==> src/rtl/exp6_pkg.sv <==
// Shared definitions for experiment_number_six: FSM state encoding, default sizes
// and the fixed message ROM.
package exp6_pkg;

    localparam int CPB_DEF     = 16;
    localparam int MSG_LEN_DEF = 12;

    typedef enum logic [3:0] {
        ST_IDLE   = 4'd0,
        ST_LOAD   = 4'd1,
        ST_START  = 4'd2,
        ST_DATA   = 4'd3,
        ST_STOP   = 4'd4,
        ST_DONE   = 4'd5,
        ST_PARITY = 4'd6
    } state_t;

    // "HELLO TT04\r\n"; anything past the message reads as 0
    function automatic logic [7:0] char_at(input logic [7:0] idx);
        logic [7:0] c;
        case (idx)
            8'd0:    c = 8'h48;
            8'd1:    c = 8'h45;
            8'd2:    c = 8'h4C;
            8'd3:    c = 8'h4C;
            8'd4:    c = 8'h4F;
            8'd5:    c = 8'h20;
            8'd6:    c = 8'h54;
            8'd7:    c = 8'h54;
            8'd8:    c = 8'h30;
            8'd9:    c = 8'h34;
            8'd10:   c = 8'h0D;
            8'd11:   c = 8'h0A;
            default: c = 8'h00;
        endcase
        return c;
    endfunction

endpackage

==> src/rtl/exp6_if.sv <==
// Signal bundles: exp6_baud_if links the FSM to its bit timer, exp6_if groups the
// Tiny Tapeout user pins as seen by a harness (master) and the block (slave).
interface exp6_baud_if;
    logic clear;
    logic bit_done;

    modport master (output clear, input bit_done);
    modport slave  (input clear, output bit_done);
endinterface


==> src/rtl/exp6_baud_gen.sv <==
// Bit timer: counts enabled cycles and pulses bit_done on the last cycle of each
// UART bit; restarts from 0 whenever the FSM changes state.
module exp6_baud_gen
    import exp6_pkg::*;
#(
    parameter int CLKS_PER_BIT = CPB_DEF
) (
    input  logic      clk,
    input  logic      rst_n,
    input  logic      ena,
    exp6_baud_if.slave bif
);

    localparam int CW = (CLKS_PER_BIT > 2) ? $clog2(CLKS_PER_BIT) : 1;
    localparam logic [CW-1:0] LAST = CW'(CLKS_PER_BIT - 1);

    logic [CW-1:0] r_cnt;
    logic          w_last;

    assign w_last       = (r_cnt == LAST);
    assign bif.bit_done = w_last;

    // Reload on bit end instead of wrapping, so each bit is exactly CLKS_PER_BIT long
    always_ff @(posedge clk) begin
        if (rst_n) begin
            r_cnt <= '0;
        end else if (ena) begin
            if (bif.clear || w_last) begin
                r_cnt <= '0;
            end else begin
                r_cnt <= r_cnt + 1'b1;
            end
        end
    end

endmodule

==> src/rtl/experiment_number_six.sv <==
// Tiny Tapeout block sending "HELLO TT04\r\n" as UART on uo_out[0] after a start edge.
// Define PARITY_EN to insert an even-parity bit after the data bits.
module experiment_number_six
    import exp6_pkg::*;
#(
    parameter int CLKS_PER_BIT = CPB_DEF,
    parameter int MSG_LEN      = MSG_LEN_DEF
) (
    input  logic       clk,
    input  logic       rst_n,
    input  logic       ena,
    input  logic [7:0] ui_in,
    output logic [7:0] uo_out,
    input  logic [7:0] uio_in,
    output logic [7:0] uio_out,
    output logic [7:0] uio_oe,
    output logic [7:0] chars_remaining,
    output logic [3:0] which_state
);

    localparam logic [7:0] LEN8 = 8'(MSG_LEN);

    state_t     r_state;
    state_t     w_next;
    logic       r_start_q;
    logic [7:0] r_shift;
    logic [7:0] r_char;
    logic [7:0] r_chars;
    logic [7:0] r_index;
    logic [2:0] r_bit_idx;

    logic w_edge;
    logic w_abort;
    logic w_bit_done;
    logic w_tx;
    logic w_unused_pins;

    assign w_edge        = ui_in[0] & ~r_start_q;
    assign w_abort       = ui_in[1];
    assign w_unused_pins = ^{uio_in, ui_in[7:2]};

    exp6_baud_if u_bif ();

    assign u_bif.clear = (w_next != r_state);
    assign w_bit_done  = u_bif.bit_done;

    exp6_baud_gen #(
        .CLKS_PER_BIT(CLKS_PER_BIT)
    ) u_baud (
        .clk   (clk),
        .rst_n (rst_n),
        .ena   (ena),
        .bif   (u_bif)
    );

    always_ff @(posedge clk) begin
        if (rst_n) begin
            r_state <= ST_IDLE;
        end else if (ena) begin
            r_state <= w_next;
        end
    end

    always_comb begin
        w_next = r_state;
        case (r_state)
            ST_IDLE:  if (w_edge) w_next = ST_LOAD;
            ST_LOAD:  w_next = ST_START;
            ST_START: if (w_bit_done) w_next = ST_DATA;
            ST_DATA: begin
                if (w_bit_done && (r_bit_idx == 3'd7)) begin
`ifdef PARITY_EN
                    w_next = ST_PARITY;
`else
                    w_next = ST_STOP;
`endif
                end
            end
`ifdef PARITY_EN
            ST_PARITY: if (w_bit_done) w_next = ST_STOP;
`endif
            ST_STOP: begin
                if (w_bit_done) begin
                    w_next = (r_chars == 8'd1) ? ST_DONE : ST_LOAD;
                end
            end
            ST_DONE:  w_next = ST_IDLE;
            default:  w_next = ST_IDLE;
        endcase
        // Abort overrides everything, including a simultaneous start edge
        if (w_abort) begin
            w_next = ST_IDLE;
        end
    end

    always_ff @(posedge clk) begin
        if (rst_n) begin
            r_start_q <= 1'b0;
            r_shift   <= 8'h00;
            r_char    <= 8'h00;
            r_chars   <= 8'h00;
            r_index   <= 8'h00;
            r_bit_idx <= 3'd0;
        end else if (ena) begin
            r_start_q <= ui_in[0];
            if (w_abort) begin
                r_chars <= 8'h00;
                r_char  <= 8'h00;
                r_index <= 8'h00;
            end else begin
                case (r_state)
                    ST_IDLE: begin
                        if (w_edge) begin
                            r_chars <= LEN8;
                            r_index <= 8'h00;
                        end
                    end
                    ST_LOAD: begin
                        r_shift <= char_at(r_index);
                        r_char  <= char_at(r_index);
                    end
                    ST_START: r_bit_idx <= 3'd0;
                    ST_DATA: begin
                        if (w_bit_done) begin
                            r_shift   <= {1'b0, r_shift[7:1]};
                            r_bit_idx <= r_bit_idx + 3'd1;
                        end
                    end
                    ST_STOP: begin
                        if (w_bit_done) begin
                            r_chars <= r_chars - 8'd1;
                            if (r_chars != 8'd1) begin
                                r_index <= r_index + 8'd1;
                            end
                        end
                    end
                    ST_DONE:  r_char <= 8'h00;
                    default:  r_char <= r_char;
                endcase
            end
        end
    end

    always_comb begin
        w_tx = 1'b1;
        case (r_state)
            ST_START:  w_tx = 1'b0;
            ST_DATA:   w_tx = r_shift[0];
`ifdef PARITY_EN
            ST_PARITY: w_tx = ^r_char;
`endif
            default:   w_tx = 1'b1;
        endcase
    end

    assign uo_out          = {5'b00000, (r_state == ST_DONE), (r_state != ST_IDLE), w_tx};
    assign uio_out         = r_char;
    assign uio_oe          = 8'hFF;
    assign chars_remaining = r_chars;
    assign which_state     = r_state;

endmodule

==> config.mk <==
export PLATFORM = ihp-sg13g2
export DESIGN_NAME = experiment_number_six
export DESIGN_NICKNAME = d
export VERILOG_FILES = /design/src/rtl/exp6_pkg.sv /design/src/rtl/exp6_if.sv /design/src/rtl/exp6_baud_gen.sv /design/src/rtl/experiment_number_six.sv
export SDC_FILE = /design/constraint.sdc
export NUM_CORES = 1
export LEC_CHECK = 0
export BUFFER_PORTS_ARGS = -buffer_cell sg13g2_buf_4
export CAP_MARGIN = 20
export CORE_MARGIN = 22
export CORE_UTILIZATION = 60
export DETAILED_ROUTE_END_ITERATION = 12
export GPL_TIMING_DRIVEN = 0
export PLACE_DENSITY = 0.86
export SLEW_MARGIN = 20
export SYNTH_ARGS = -nofsm -noshare
export SYNTH_HDL_FRONTEND = slang
export SYNTH_SLANG_ARGS = --single-unit
export TNS_END_PERCENT = 50
==> constraint.sdc <==
create_clock -name clk -period 2.17 [get_ports clk]
set_input_delay 0.217 -clock clk [delete_from_list [all_inputs] [get_ports clk]]
set_output_delay 0.217 -clock clk [all_outputs]
set_load 0.02 [all_outputs]
==> summary.md, run 1 <==
### Run status
• outcome: completed

### Layout
• number of diodes added for antenna fixing: 0
• Layout Nets: 464
• post-route core utilization: 72.9%
• share of layout cells above drive strength 1: 13.1%
• final non-filler cell total: 443
• number of filler instances in the final layout: 404
• synth-to-layout area growth: 19.2%

### Drt
• number of detailed-route iterations in the first pass: 4
• routed length on Metal2: 5010 um
• remaining design rule violation count: 0
• Vias/cell: 5.67
• Iter 0 DRT Violations: 173
• detailed-routed wire length on Metal4: 467 um
• WL per Instance: 21.5 um
• remaining antenna violation count after routing: 0
• WL final: 9510 um
• Metal3 WL post-DR: 4010 um
• vias after detailed routing: 2,513

### Worst setup path
• highest cell delay on the worst timing path: 470 ps
• origin of the critical flop-to-flop path: which_state[0]
• Critical Path Slowest Stage Cell: sg13g2_a221oi_1
• category of the most critical setup path: reg2reg
• ordered cell list for the critical path: buf_4 > buf_1 > nor2_2 > and2_1 > and2_2 > a221oi_1 > nor2b_2 > a22oi_1 > a21oi_1
• critical path required time: 2270 ps
• crit path launch type: flip-flop
• reg-to-reg slack, setup: 250 ps
• kind of end point of the critical path: flip-flop
• logic depth of the worst register-to-register path: 9
• Worst EP arrival: 2020 ps
• maximum fanout encountered on the critical timing path: 8

### Yosys
• number of cells produced by synthesis: 340
• Synth Area per Inst: 15.0 sq um
• number of distinct library cells after synthesis: 41
• most instantiated cells after synthesis: 48 x sg13g2_dfrbpq_1, 46 x sg13g2_nor2_1, 31 x sg13g2_nand2_1, 24 x sg13g2_a21oi_1, 23 x sg13g2_buf_1
• proportion of synthesized chip area in sequential cells: 46.0%
• mux share of post-synthesis cell area: 2.13%
• combinational family with the most area after synthesis: simple AND/OR/NAND/NOR gates
• xor-xnor portion of the synthesized cell area: 1.70%
• count of warnings emitted by yosys: 1
• most frequent cell after synthesis: sg13g2_dfrbpq_1
• flip-flop cell with the highest count after synthesis: sg13g2_dfrbpq_1
• complex-gate fraction of the synthesized area: 13.7%
• Mapped Area: 5110 sq um
• post-synthesis sequential element count: 48
• post-synthesis cell type with the largest combined area: sg13g2_dfrbpq_1
• leading post-synthesis cells by cell area: sg13g2_dfrbpq_1 46%, sg13g2_nor2_1 6.5%, sg13g2_nand2_1 4.4%
• basic-gate share of the synthesized area counting and, or, nand and nor cells: 27.5%
• top cell type's share of synthesized area: 46.0%

### Placement
• Detailed Place HPWL: 7370 um
• count of buffers inserted at the top-level ports: 23
• routability congestion estimate: 0.480
• cell total after placement: 434

### Timing
• unrepaired setup endpoints after global routing: false
• Setup Total Neg Slack: 0 ps
• transition time of the tightest slew-check pin: 688 ps
• max-fanout violation count: 0
• shortest period the worst path allows: 1920 ps
• final-report hold violation count: 0
• Slew headroom: 72.5%
• Worst Hold Slack: 120 ps
• f_max: 520 MHz
• Setup-failing EPs final: 0
• final-report max-slew violation count: 0
• post-route clock skew: 5.07 ps
• final cycle utilization of the critical path: 88.6%

### Pwr
• Lkg Pwr: 170 nW
• Pwr Density: 278 nW/um^2
• Peak VDD IR: 3.02 mV
• Power, Total: 0.00170 W

### Clocking
• TritonCTS clock tree: built
• maximum clock path buffer count: 2
• CTS Buf Count: 9
• postcts setup bufs: 0
• H-Tree Level Count: 3
• insertion delay of the later-clocked pin in the worst-skew pair: 230 ps
• number of clock sinks seen by CTS: 48
• CTS-repair resized insts: 0
• Hold Buf Count CTS: 0
• buffer cell driving the clock tree root: sg13g2_buf_4
• Reg clk slew, reported paths: 50 ps

### Floorplan
• horizontal die dimension: 136 um
• die boundary height: 136 um
• area enclosed by the die boundary: 18,600 sq um
• core region area: 8360 sq um
• # rows: 24
• Top Ports: 55
• Tap Count: 0
• Initial Utilization: 61.2%

### Worst hold path
• number of cells on the worst hold path: 2
• HP Class: in2reg
• start point of the worst hold path: rst_n
• worst-case hold path end point: r_shift[0]

### Global route
• wire length of the first global-routing pass: 15,300 um
• grt ovf: 0
• maximum number of pins on one net before global-route repair: 9
• initial antenna violation count: 0
• via count of the first global-routing pass: 2,449
• All-Layer GR Usage: 7.41%

### Run
• count of maximum capacitance violations: 0

-- metrics by stage --
step	cell area, sq um	setup WS [ps]
detailed placement	5960	286
finish	6090	248
floorplan	5560	730
CTS	6090	261
global placement	5890	443
global route	6090	136
-- how the worst max path moves through the flow --
stage                         from   endpoint  slack [ps]  cells past startpoint
floorplan           which_state[2]  flip-flop         730                      9
global placement          ui_in[0]  flip-flop         440                      8
detailed placement  which_state[0]  flip-flop         290                      9
CTS                 which_state[0]  flip-flop         260                      9
global route        which_state[0]  flip-flop         140                      9
finish              which_state[0]  flip-flop         250                      9
-- report_power, final --
group | switching [W] | total [W] | internal [W]
sequential | 0.0000108 | 0.00122 | 0.00121
clock | 0.000187 | 0.000340 | 0.000153
combinational | 0.0000871 | 0.000136 | 0.0000492
-- layer usage --
layer | track usage (%) | share of wire [%]
Metal5 | 0 | 0.13
Metal4 | 0.209 | 4.9
Metal3 | 11.0 | 42
Metal2 | 19.6 | 53
-- critical path, delay by kind of cell (launching register included) --
kind / cells / cell delay (ps)
DFF: 1 / 200
and+or+nand+nor: 4 / 670
buffers and inverters: 2 / 260
AOI/OAI and AO/OA: 3 / 660
-- cells in the final DEF, fill, tap and decap left out, types with 3 or more instances in the layout --
cell	n
sg13g2_nor2b_1	4
sg13g2_nor4_1	7
sg13g2_a21o_1	4
sg13g2_nand3_1	13
sg13g2_a221oi_1	6
sg13g2_tielo	7
sg13g2_nor3_1	17
sg13g2_nand2b_1	4
sg13g2_buf_1	33
sg13g2_xnor2_1	4
sg13g2_a21oi_1	24
sg13g2_tiehi	56
sg13g2_nand4_1	7
sg13g2_nor2_1	46
sg13g2_nand2_1	31
sg13g2_and2_1	13
sg13g2_nor2_2	3
sg13g2_inv_1	13
sg13g2_a22oi_1	12
sg13g2_buf_4	38
sg13g2_mux2_1	6
sg13g2_buf_8	4
sg13g2_o21ai_1	22
sg13g2_dfrbpq_1	48
-- logic make-up after synthesis --
family | count (synthesis)
muxes | 6
other | 2
and+or+nand+nor | 160
buffers and inverters | 49
xor gates and xnor gates | 6
DFF | 48
AOI/OAI and AO/OA | 69
-- final cells by class --
cell class | count | area [sq um] | share of cell area (%)
multi-input combinational | 241 | 2300 | 37.7
tie | 63 | 457 | 7.50
buffer | 34 | 363 | 5.95
timing repair buffer | 33 | 406 | 6.67
sequential | 48 | 2350 | 38.6
clock buffer | 9 | 131 | 2.14
inverter | 15 | 85.3 | 1.40
Power figures use the tool's default switching activity.
==> inputs of run 2 (changes only) <==
MAX_ROUTING_LAYER = Metal4   (was not set)
PLACE_DENSITY = 0.87   (was 0.86)
SYNTH_HIERARCHICAL = 1   (was not set)
==> summary.md, run 2 <==
### Yosys
• proportion of synthesized chip area in sequential cells: 47.4%
• post-synthesis sequential element count: 48
• most frequent cell after synthesis: sg13g2_dfrbpq_1
• Mapped Area: 4960 sq um
• number of cells produced by synthesis: 324
• post-synthesis cell type with the largest combined area: sg13g2_dfrbpq_1
• Synth Area per Inst: 15.3 sq um
• flip-flop cell with the highest count after synthesis: sg13g2_dfrbpq_1
• leading post-synthesis cells by cell area: sg13g2_dfrbpq_1 47%, sg13g2_nor2_1 6.6%, sg13g2_a21oi_1 4.6%
• number of distinct library cells after synthesis: 37
• top cell type's share of synthesized area: 47.4%
• count of warnings emitted by yosys: 4
• most instantiated cells after synthesis: 48 x sg13g2_dfrbpq_1, 45 x sg13g2_nor2_1, 25 x sg13g2_a21oi_1, 25 x sg13g2_buf_1, 22 x sg13g2_o21ai_1

### Pwr
• Power, Total: 0.00175 W
• Peak VDD IR: 2.87 mV
• Lkg Pwr: 148 nW
• Pwr Density: 292 nW/um^2

### Timing
• post-route clock skew: 8.40 ps
• unrepaired setup endpoints after global routing: false
• shortest period the worst path allows: 1910 ps
• max-fanout violation count: 0
• f_max: 525 MHz
• Setup Total Neg Slack: 0 ps
• Setup-failing EPs final: 0
• final cycle utilization of the critical path: 87.8%
• final-report hold violation count: 0
• Slew headroom: 72.3%
• final-report max-slew violation count: 0
• transition time of the tightest slew-check pin: 694 ps
• Worst Hold Slack: 143 ps

### Floorplan
• Initial Utilization: 62.9%
• # rows: 23
• core region area: 7890 sq um
• Top Ports: 55
• horizontal die dimension: 135 um
• area enclosed by the die boundary: 18,200 sq um
• Tap Count: 0
• die boundary height: 135 um

### Clocking
• buffer cell driving the clock tree root: sg13g2_buf_4
• CTS Buf Count: 9
• Hold Buf Count CTS: 0
• maximum clock path buffer count: 2
• number of clock sinks seen by CTS: 48
• TritonCTS clock tree: built
• CTS-repair resized insts: 0
• postcts setup bufs: 0
• insertion delay of the later-clocked pin in the worst-skew pair: 230 ps
• H-Tree Level Count: 3
• Reg clk slew, reported paths: 50 ps

### Placement
• routability congestion estimate: 0.635
• Detailed Place HPWL: 7080 um
• count of buffers inserted at the top-level ports: 25

### Layout
• synth-to-layout area growth: 21.0%
• number of diodes added for antenna fixing: 0
• share of layout cells above drive strength 1: 11.1%
• Layout Nets: 454
• number of filler instances in the final layout: 357
• most common cell after layout, fill and taps aside: sg13g2_tiehi
• commonest cells after routing, fill and taps aside: 56 x sg13g2_tiehi, 48 x sg13g2_dfrbpq_1, 44 x sg13g2_nor2_1, 40 x sg13g2_buf_1, 38 x sg13g2_buf_4

### Drt
• Metal3 WL post-DR: 3510 um
• remaining antenna violation count after routing: 0
• number of detailed-route iterations in the first pass: 4
• remaining design rule violation count: 0
• Vias/cell: 5.50
• vias after detailed routing: 2,381
• Iter 0 DRT Violations: 102
• WL per Instance: 20.8 um
• WL final: 9030 um
• detailed-routed wire length on Metal4: 338 um
• routed length on Metal2: 5180 um

### Global route
• All-Layer GR Usage: 9.82%
• via count of the first global-routing pass: 2,364
• initial antenna violation count: 0
• wire length of the first global-routing pass: 14,400 um
• maximum number of pins on one net before global-route repair: 9
• grt ovf: 0

### Worst setup path
• kind of end point of the critical path: flip-flop
• maximum fanout encountered on the critical timing path: 8
• Worst EP arrival: 2010 ps
• category of the most critical setup path: reg2reg
• critical path required time: 2270 ps
• crit path launch type: flip-flop

### Run status
• outcome: completed

### Worst hold path
• HP Class: in2reg

### Run
• count of maximum capacitance violations: 0

## run 2: worst max-delay path, cell delays in order, from the launching register on
cell and delay, ps:
sg13g2_dfrbpq_1 200, sg13g2_buf_1 100, sg13g2_buf_1 170, sg13g2_nor2b_1 160
sg13g2_nand2_1 120, sg13g2_buf_1 200, sg13g2_inv_1 60, sg13g2_a21oi_1 90
sg13g2_o21ai_1 120, sg13g2_nand3_1 220, sg13g2_nor2b_2 120, sg13g2_nand4_1 140
sg13g2_a21oi_1 90
## run 2: worst paths after layout
path	from	endpoint	slack, ps	cells past startpoint
setup / recovery	which_state[0]	u_baud/r_cnt[2]	260	12
hold / removal	rst_n	u_baud/r_cnt[3]	140	2
setup reg to reg	which_state[0]	u_baud/r_cnt[2]	260	12
hold reg to reg	u_baud/r_cnt[3]	u_baud/r_cnt[3]	300	2
## run 2: layer usage
metal   global-route usage [%]  vias up  share of wire, %
Metal2                    19.6     1018                57
Metal3                    9.71       71                39
Metal5                       -        -                 0
Metal1                       -     1292                 -
Metal4                   0.158        0               3.7
## run 2: area by class of cell
class | instances | area, sq um | area share, %
inverters | 16 | 88.9 | 1.48
clock buffers | 9 | 131 | 2.18
multi-input cells | 227 | 2240 | 37.3
repair buffers | 40 | 472 | 7.86
flip-flops and latches | 48 | 2350 | 39.2
plain buffers | 30 | 263 | 4.38
tie cells | 63 | 457 | 7.62
## run 2: report_power, final
part	switching (W)	internal, W
logic	0.000102	0.0000723
clock network	0.000188	0.000153
registers	0.0000152	0.00122
## run 2: cell families (layout without fill, tap and decap cells)
kind of cell / Yosys count / after routing / synth area share (%)
and+or+nand+nor: 148 / 148 / 27.3
AOI/OAI and AO/OA: 61 / 61 / 12.0
other: 3 / 63 / 0.439
buffers and inverters: 46 / 95 / 7.10
muxes: 7 / 7 / 2.56
DFF: 48 / 48 / 47.4
xor gates and xnor gates: 11 / 11 / 3.22
## run 2: stage by stage
step | std cells | worst slack, ps | area [sq um] | utilization (%)
final | 433 | 264 | 6000 | 76.1
after global routing | 433 | 43.1 | 6000 | 76.1
after CTS | 433 | 164 | 6000 | 76.0
after detailed placement | 424 | 243 | 5870 | 74.4
after global placement | 409 | 276 | 5760 | 73.0
after floorplan | 384 | 540 | 5390 | -
